**src/rtl/tick_timer_sched.sv**
```systemverilog
// Shared seconds-timer: round-robin arbitration among N requesters, loads the winner's
// duration and counts it down on an internal 1 Hz enable, pulsing done on expiry.
module tick_timer_sched #(
    parameter int N      = 4,
    parameter int SECS_W = 8,
    parameter int DIV    = 50000000,
    localparam int OW    = (N > 1) ? $clog2(N) : 1
) (
    input  logic                  clk,
    input  logic                  reset,
    input  logic [N-1:0]          req,
    input  logic [N*SECS_W-1:0]   req_secs,
    input  logic [N-1:0]          abort,
    output logic [N-1:0]          grant,
    output logic [N-1:0]          done,
    output logic                  busy,
    output logic [OW-1:0]         owner,
    output logic [SECS_W-1:0]     remaining,
    output logic                  tick_1hz
);
    localparam int PW = (DIV > 1) ? $clog2(DIV) : 1;

    typedef enum logic [1:0] {IDLE, COUNT, EXPIRE} state_t;

    state_t            state, state_nxt;
    logic [PW-1:0]     presc;
    logic [OW-1:0]     rr_ptr;
    logic              win_found;
    logic [OW-1:0]     win_idx;
    logic [SECS_W-1:0] win_secs;
    logic [OW:0]       idx_sum;
    logic              aborting;

    // Rotating priority scan starting at rr_ptr, wrapping at N.
    always_comb begin
        win_found = 1'b0;
        win_idx   = '0;
        idx_sum   = '0;
        for (int k = 0; k < N; k++) begin
            idx_sum = {1'b0, rr_ptr} + (OW+1)'(k);
            if (idx_sum >= (OW+1)'(N))
                idx_sum = idx_sum - (OW+1)'(N);
            if (!win_found && req[idx_sum[OW-1:0]]) begin
                win_found = 1'b1;
                win_idx   = idx_sum[OW-1:0];
            end
        end
        win_secs = '0;
        for (int i = 0; i < N; i++)
            if (OW'(i) == win_idx)
                win_secs = req_secs[i*SECS_W +: SECS_W];
    end

    assign tick_1hz = (state == COUNT) && (presc == PW'(DIV - 1));
    assign aborting = (state == COUNT) && abort[owner];
    assign busy     = (state == COUNT);
    assign done     = (state == EXPIRE) ? (N'(1) << owner) : '0;

    // A zero-length interval still spends its grant cycle in COUNT (remaining==0) so
    // that done lands one cycle after grant and never coincides with it.
    always_comb begin
        state_nxt = state;
        case (state)
            IDLE:    if (win_found) state_nxt = COUNT;
            COUNT: begin
                if (aborting)
                    state_nxt = IDLE;
                else if (remaining == '0 || (tick_1hz && remaining == SECS_W'(1)))
                    state_nxt = EXPIRE;
            end
            EXPIRE:  state_nxt = IDLE;
            default: state_nxt = IDLE;
        endcase
    end

    always_ff @(posedge clk or posedge reset) begin
        if (reset)
            state <= IDLE;
        else
            state <= state_nxt;
    end

    always_ff @(posedge clk or posedge reset) begin
        if (reset) begin
            grant     <= '0;
            owner     <= '0;
            remaining <= '0;
            presc     <= '0;
            rr_ptr    <= '0;
        end else begin
            grant <= '0;
            case (state)
                IDLE: begin
                    presc <= '0;
                    if (win_found) begin
                        grant     <= N'(1) << win_idx;
                        owner     <= win_idx;
                        remaining <= win_secs;
                        rr_ptr    <= (win_idx == OW'(N - 1)) ? '0 : win_idx + OW'(1);
                    end
                end
                COUNT: begin
                    if (aborting) begin
                        remaining <= '0;
                        presc     <= '0;
                    end else begin
                        presc <= tick_1hz ? '0 : presc + PW'(1);
                        if (tick_1hz && remaining != '0)
                            remaining <= remaining - SECS_W'(1);
                    end
                end
                default: begin
                    remaining <= '0;
                    presc     <= '0;
                end
            endcase
        end
    end
endmodule
```
**config.mk**
```make
export PLATFORM = ihp-sg13g2
export DESIGN_NAME = tick_timer_sched
export DESIGN_NICKNAME = d
export VERILOG_FILES = /design/src/rtl/tick_timer_sched.sv
export SDC_FILE = /design/constraint.sdc
export NUM_CORES = 1
export LEC_CHECK = 0
export ABC_AREA = 1
export BUFFER_PORTS_ARGS = -buffer_cell sg13g2_buf_2
export CAP_MARGIN = 20
export CELL_PAD_IN_SITES_DETAIL_PLACEMENT = 1
export CELL_PAD_IN_SITES_GLOBAL_PLACEMENT = 2
export CORE_MARGIN = 25
export CORE_UTILIZATION = 36
export DETAILED_ROUTE_END_ITERATION = 10
export GPL_ROUTABILITY_DRIVEN = 0
export PLACE_DENSITY = 0.84
export SYNTH_ARGS = -nofsm -noshare
export SYNTH_HDL_FRONTEND = slang
export SYNTH_SLANG_ARGS = --single-unit
```
**constraint.sdc**
```tcl
create_clock -name clk -period 4.6 [get_ports clk]
set_clock_uncertainty 0.1 [all_clocks]
set_input_delay 0.46 -clock clk [delete_from_list [all_inputs] [get_ports clk]]
set_output_delay 0.46 -clock clk [all_outputs]
set_load 0.02 [all_outputs]
```
==> qor.csv, run 1 <==
metric,value,unit
outcome,finished clean,
Critical Path RT,4.61,ns
compound-gate portion of the synthesized area,12.1,%
initial antenna violation count,0,
Mean Syn Cell Area,13.3,um2
drt drc,0,
clk sinks,44,
vias per cell,5.68,
root buf cell,buf_4,
CP Max Fanout,5,
max_cap viols,0,
fin. max-slew vios,0,
Worst-Skew Late Latency,0.23,ns
leading area contributor after synthesis,dfrbpq_1,
critical path arrival,2.13,ns
IO buf count,61,
most common cell in the netlist,nor2_1,
Final Critical Period,2.12,ns
Synth Flop Type,dfrbpq_1,
Setup TNS,0,ns
clk buf depth,2,
diodes inserted,0,
# rows,29,
GRT Total Usage,5.75,%
pwr/cell area,272,nW/um2
worst hold path type,register to register,
starting DRC count in detailed routing,101,
htree depth,3,
Worst setup EP type,register,
largest net degree at the start of global routing,9,
maximum vdd drop,3.51,mV
via count,2426,
fraction of synthesized area in multiplexers,0,%
CTS tree,built,
"Hold Vio Cnt, Final",0,
post-route ant nets,0,
# IOs,62,
period utilization,46.0,%
Least-Margin Pin Slew,0.367,ns
share of layout cells above drive strength 1,17.8,%
leak pwr,404,nW
routed length per instance,24.8,um
unrepaired setup endpoints after global routing,false,
Startpoint Class,register,
Starting Density,37.3,%
"Reg clk slew, reported paths",0.05,ns
die height,163,um
post-layout util,43.5,%
Syn Nets,387,
TritonCTS buffer count,9,
Final #Nets,467,
Synth top area share,47.1,%
gr ovfl total,0,
Overall Power,0.00145,W
DP HPWL,8.84,mm
warnings from Yosys,1,
synth unique cells,21,
"FF+latch count, synth",44,
CP Class,register to register,
Cells after Synth,345,
fraction of the mapped netlist area in simple logic gates,32.3,%
XOR/XNOR Fraction of Synth Area,0.635,%
Layout area overhead,16.7,%
post-CTS resize count,0,
Die Wd,163,um
first-pass GRT wire length,17.2,mm
die area,26500,um2
Mapped Area,4570,um2
max-fanout violation count,0,
top post-synthesis cells by area,"dfrbpq_1, nor2_1, inv_1",
Core Area,12300,um2
main combinational cell family by area after synthesis,simple AND/OR/NAND/NOR gates,
Pre-antenna DRT Iters,4,
post-CTS setup buffer count,0,
cts hold-fix bufs,0,
well tap count,0,
slew margin rel.,85.4,%
"Seq/Total Area, Yosys",47.1,%
Final setup viols,0,
vias in the first global route,2746,
Post-Route WL,10.6,mm
synth cell count leaders,"nor2_1, inv_1, dfrbpq_1, nand2_1, nor3_1",
max frequency,472,MHz
==> critical path: stages (launching register included) <==
cell,delay (ns)
dfrbpq_1,0.21
nand2_2,0.07
nor3_2,0.13
nand4_1,0.23
nor3_2,0.18
nand3_1,0.19
nor3_2,0.19
nand3_1,0.25
nor3_2,0.20
nand2_1,0.12
nand2_1,0.06
a21oi_1,0.06
==> cell usage in the layout (no fill, tap or decap), types with 5 or more instances in the layout <==
master	synthesis	routed
a21o_1	5	5
a21oi_1	24	24
a22oi_1	8	8
and2_1	6	6
buf_1	5	13
buf_2	0	61
buf_4	0	9
dfrbpq_1	44	44
inv_1	59	63
nand2_1	44	44
nand2b_1	5	5
nand3_1	14	14
nor2_1	62	62
nor2b_1	7	7
nor3_1	26	26
nor3_2	5	5
nor4_1	5	5
o21ai_1	19	19
==> state kept, by name, indices dropped and copies added, names as in the netlist <==
signal / cells
grant: 4
presc: 26
rr_ptr: 2
remaining: 8
state: 2
owner: 2
==> layout make-up <==
cell class	instances	area (um2)
Timing Repair Buffer	74	648
Inverter	59	321
Clock inverter	4	21.8
Multi-Input combinational cell	237	2060
Clock buffer	9	131
Sequential cell	44	2160
Fill cell	938	6920
==> cell families after synthesis <==
group | Yosys count
flops | 44
compound gates | 57
buf+inv | 64
xor+xnor | 2
simple gates | 178
==> path summary, 6_finish.rpt <==
path | cells past startpoint | startpoint | slack, ns | end
setup / recovery | 11 | presc[0] | 2.48 | presc[25]
hold reg to reg | 1 | presc[0] | 0.18 | presc[0]
min in group asynchronous | 2 | reset | 0.44 | state[1]
max in group asynchronous | 4 | reset | 3.39 | presc[7]
hold / removal | 1 | presc[0] | 0.18 | presc[0]
setup reg to reg | 11 | presc[0] | 2.48 | presc[25]
==> where the power goes <==
group / internal [W] / switching [W] / total [W]
Sequential: 0.000640 / 0.0000450 / 0.000685
Clock: 0.0000745 / 0.0000872 / 0.000162
Combinational: 0.000202 / 0.000402 / 0.000603
==> per-layer routing <==
| metal | wire [um] | GRT usage (%) | share of wire [%] | up-vias |
|---|---|---|---|---|
| Metal1 | - | - | - | 1314 |
| Metal2 | 5620 | 13.8 | 53 | 1102 |
| Metal3 | 4920 | 9.67 | 46 | 10 |
| Metal4 | 57 | 0 | 0.54 | 0 |
| Metal5 | 0 | 0 | 0 | - |
==> stage by stage <==
step | instance area (um2) | setup WS (ns) | std cells | hold slack, ns
global placement | 5190 | 2.46 | 414 | 0.169
finish | 5340 | 2.48 | 427 | 0.183
detailed placement | 5190 | 2.42 | 414 | 0.174
floorplan | 4570 | 2.84 | 345 | 0.159
global route | 5340 | 2.22 | 427 | 0.212
CTS | 5340 | 2.48 | 427 | 0.188
Power figures use the tool's default switching activity.
==> run 2: changes to the inputs <==
--- a/config.mk
+++ b/config.mk
@@ -5,16 +5,16 @@
 export SDC_FILE = /design/constraint.sdc
 export NUM_CORES = 1
 export LEC_CHECK = 0
-export ABC_AREA = 1
+export ABC_AREA = 0
 export BUFFER_PORTS_ARGS = -buffer_cell sg13g2_buf_2
 export CAP_MARGIN = 20
 export CELL_PAD_IN_SITES_DETAIL_PLACEMENT = 1
 export CELL_PAD_IN_SITES_GLOBAL_PLACEMENT = 2
 export CORE_MARGIN = 25
-export CORE_UTILIZATION = 36
+export CORE_UTILIZATION = 32
 export DETAILED_ROUTE_END_ITERATION = 10
 export GPL_ROUTABILITY_DRIVEN = 0
-export PLACE_DENSITY = 0.84
+export PLACE_DENSITY = 0.74
 export SYNTH_ARGS = -nofsm -noshare
 export SYNTH_HDL_FRONTEND = slang
 export SYNTH_SLANG_ARGS = --single-unit
==> constraint.sdc (replaced) <==
create_clock -name clk -period 1.8 [get_ports clk]
set_clock_uncertainty 0.1 [all_clocks]
set_input_delay 0.18 -clock clk [delete_from_list [all_inputs] [get_ports clk]]
set_output_delay 0.18 -clock clk [all_outputs]
set_load 0.02 [all_outputs]
==> run 2 against run 1 <==
  * Clock power increased to 2.6 times the previous value
  * Die area up 7.8%
  * Via count down 11%
  * Routed wire length down 3.1%
==> qor.csv, run 2 <==
metric,value,unit,change
outcome,finished clean,,unchanged
Post-Route WL,10.3,mm,was 10.6 mm
drt drc,0,,unchanged
die area,28600,um2,was 26500 um2
TritonCTS buffer count,9,,unchanged
# IOs,62,,unchanged
first-pass GRT wire length,15.9,mm,was 17.2 mm
share of layout cells above drive strength 1,20.3,%,was 17.8%
"commonest non-fill, non-tap cell in the layout",buf_2,,was inv_1
leak pwr,517,nW,was 404 nW
Layout area overhead,18.1,%,was 16.7%
max frequency,602,MHz,
Worst-Skew Late Latency,0.23,ns,about the same
Die Wd,169,um,was 163 um
slowest cell delay on critical path,0.23,ns,was 0.25 ns
max_cap viols,0,,unchanged
Setup TNS,0,ns,unchanged
Synth Flop Type,dfrbpq_1,,unchanged
main combinational cell family by area after synthesis,simple AND/OR/NAND/NOR gates,,unchanged
most frequent cells in the layout,"buf_2, nor2_1, dfrbpq_1, nand2_1, buf_1",,"was inv_1, nor2_1, buf_2, nand2_1, dfrbpq_1"
fin. max-slew vios,0,,unchanged
Mapped Area,4530,um2,was 4570 um2
Startpoint Class,register,,unchanged
IO buf count,61,,unchanged
post-CTS resize count,0,,unchanged
Worst R2R Path Depth,7,,was 11
Regs by FF count,"presc x26, remaining x8, grant x4",,unchanged
Final #Nets,405,,was 467
CTS tree,built,,unchanged
Final setup viols,0,,unchanged
initial antenna violation count,0,,unchanged
worst path cell trace,"nor4_1, and4_1, nand4_1, buf_1, nor3_1, buf_2",,"was nand2_2, nor3_2, nand4_1, nor3_2, nand3_1, nor3_2, nand3_1, nor3_2, nand2_1, nand2_1, a21oi_1"
cts hold-fix bufs,0,,unchanged
starting DRC count in detailed routing,130,,was 101
htree depth,3,,unchanged
CP Class,register to output port,,was register to register
fraction of synthesized area in multiplexers,7.53,%,was 0%
DP HPWL,8.25,mm,was 8.84 mm
fraction of the mapped netlist area in simple logic gates,28.4,%,was 32.3%
GRT Total Usage,4.94,%,was 5.75%
Final Instance Area,5350,um2,was 5340 um2
maximum vdd drop,4.22,mV,was 3.51 mV
synth unique cells,31,,was 21
Syn Nets,316,,was 387
compound-gate portion of the synthesized area,4.84,%,was 12.1%
gr ovfl total,0,,unchanged
"FF+latch count, synth",44,,unchanged
post-route ant nets,0,,unchanged
"Reg clk slew, reported paths",0.05,ns,about the same
# rows,31,,was 29
"Hold Vio Cnt, Final",0,,unchanged
CP endpoint,tick_1hz,,was presc[25]
"Seq/Total Area, Yosys",47.6,%,was 47.1%
CP startpoint,presc[8],,was presc[0]
Mean Syn Cell Area,16.5,um2,was 13.3 um2
WL Metal2,5.58,mm,was 5.62 mm
Starting Density,32.7,%,was 37.3%
via count,2160,,was 2426
Worst setup EP type,output port,,was register
Pre-antenna DRT Iters,4,,unchanged
XOR/XNOR Fraction of Synth Area,8.01,%,was 0.635%
pwr/cell area,577,nW/um2,was 272 nW/um2
period utilization,92.4,%,
wire length on Metal3,4.66,mm,was 4.92 mm
max-fanout violation count,0,,unchanged
well tap count,0,,unchanged
placed inst area,5170,um2,was 5190 um2
Metal4 routed WL,24,um,was 57 um
root buf cell,buf_4,,unchanged
clk sinks,44,,unchanged
leading area contributor after synthesis,dfrbpq_1,,unchanged
Cells after Synth,274,,was 345
Core Area,13800,um2,was 12300 um2
max reg flops,26,,unchanged
Synth top area share,47.6,%,was 47.1%
unrepaired setup endpoints after global routing,false,,unchanged
CP Max Fanout,5,,unchanged
Final Critical Period,1.66,ns,
vias in the first global route,2379,,was 2746
die height,169,um,was 163 um
top post-synthesis cells by area,"dfrbpq_1, nor2_1, mux4_1",,"was dfrbpq_1, nor2_1, inv_1"
critical path's slowest cell,dfrbpq_1,,was nand3_1
reg-to-reg startpoint,presc[0],,unchanged
clk buf depth,2,,unchanged
diodes inserted,0,,unchanged
Reg with most FFs,presc,,unchanged
critical path arrival,1.38,ns,was 2.13 ns
RR Endpoint,remaining[3],,was presc[25]
post-CTS setup buffer count,0,,unchanged
Least-Margin Pin Slew,0.401,ns,was 0.367 ns
r2r setup slk,0.21,ns,was 2.48 ns
worst hold path type,input pin to register,,was register to register
synth cell count leaders,"dfrbpq_1, nor2_1, nand2_1",,"was nor2_1, inv_1, dfrbpq_1, nand2_1, nor3_1"
slew margin rel.,84.0,%,was 85.4%
Critical Path RT,1.52,ns,was 4.61 ns
vias per cell,5.92,,was 5.68
warnings from Yosys,1,,unchanged
routed length per instance,28.1,um,was 24.8 um
largest net degree at the start of global routing,9,,unchanged
## run 2: worst max-delay path: cells and delay by family, from the launching register on
family | cells | cell delay [ns]
buf+inv | 2 | 0.27
simple gates | 4 | 0.65
flops | 1 | 0.23
## run 2: layout make-up
| class | count | area, um2 |
|---|---|---|
| sequential | 44 | 2160 |
| multi-input combinational | 205 | 2210 |
| fill | 1006 | 8480 |
| inverter | 14 | 76.2 |
| clock inverter | 4 | 21.8 |
| clock buffer | 9 | 131 |
| timing repair buffer | 89 | 760 |
## run 2: power breakdown
| group | total (W) | internal (W) | switching [W] |
|---|---|---|---|
| clock network | 0.000423 | 0.000191 | 0.000232 |
| logic | 0.000975 | 0.000432 | 0.000543 |
| registers | 0.00169 | 0.00157 | 0.000122 |
| total | 0.00309 | 0.00219 | 0.000897 |
## run 2: worst min path at each step
stage | cells after the start | startpoint | slack (ns) | end
after global placement | 1 | presc[0] | 0.20 | presc[0]
after floorplan | 1 | presc[0] | 0.18 | presc[0]
final | 4 | req_secs[0] | 0.17 | remaining[0]
after CTS | 4 | req_secs[0] | 0.16 | remaining[0]
after global routing | 4 | req_secs[0] | 0.16 | remaining[0]
after detailed placement | 1 | presc[0] | 0.21 | presc[0]
## run 2: cells by family (layout without fill, tap and decap cells)
group / after synthesis / count (layout)
simple gates: 148 / 148
flops: 44 / 44
xor+xnor: 25 / 25
buf+inv: 25 / 116
compound gates: 22 / 22
mux: 10 / 10
## run 2: per-layer routing
metal / global-route usage (%) / vias up / share of wire [%]
Metal5: 0 / - / 0
Metal4: 0 / 0 / 0.23
Metal3: 7.90 / 6 / 45
Metal2: 12.4 / 994 / 54
Metal1: - / 1160 / -
## run 2: per-stage QoR
| stage | worst slack (ns) | utilization (%) | hold slack [ns] | cells | power (W) |
|---|---|---|---|---|---|
| after global placement | 0.210 | 37.4 | 0.201 | 348 | 0.00269 |
| after global routing | 0.0212 | 38.7 | 0.161 | 365 | 0.00327 |
| after detailed placement | 0.174 | 37.4 | 0.209 | 348 | 0.00270 |
| after floorplan | 0.334 | - | 0.183 | 274 | 0.00235 |
| after CTS | 0.0650 | 38.5 | 0.164 | 361 | 0.00312 |
| final | 0.138 | 38.7 | 0.171 | 365 | 0.00309 |
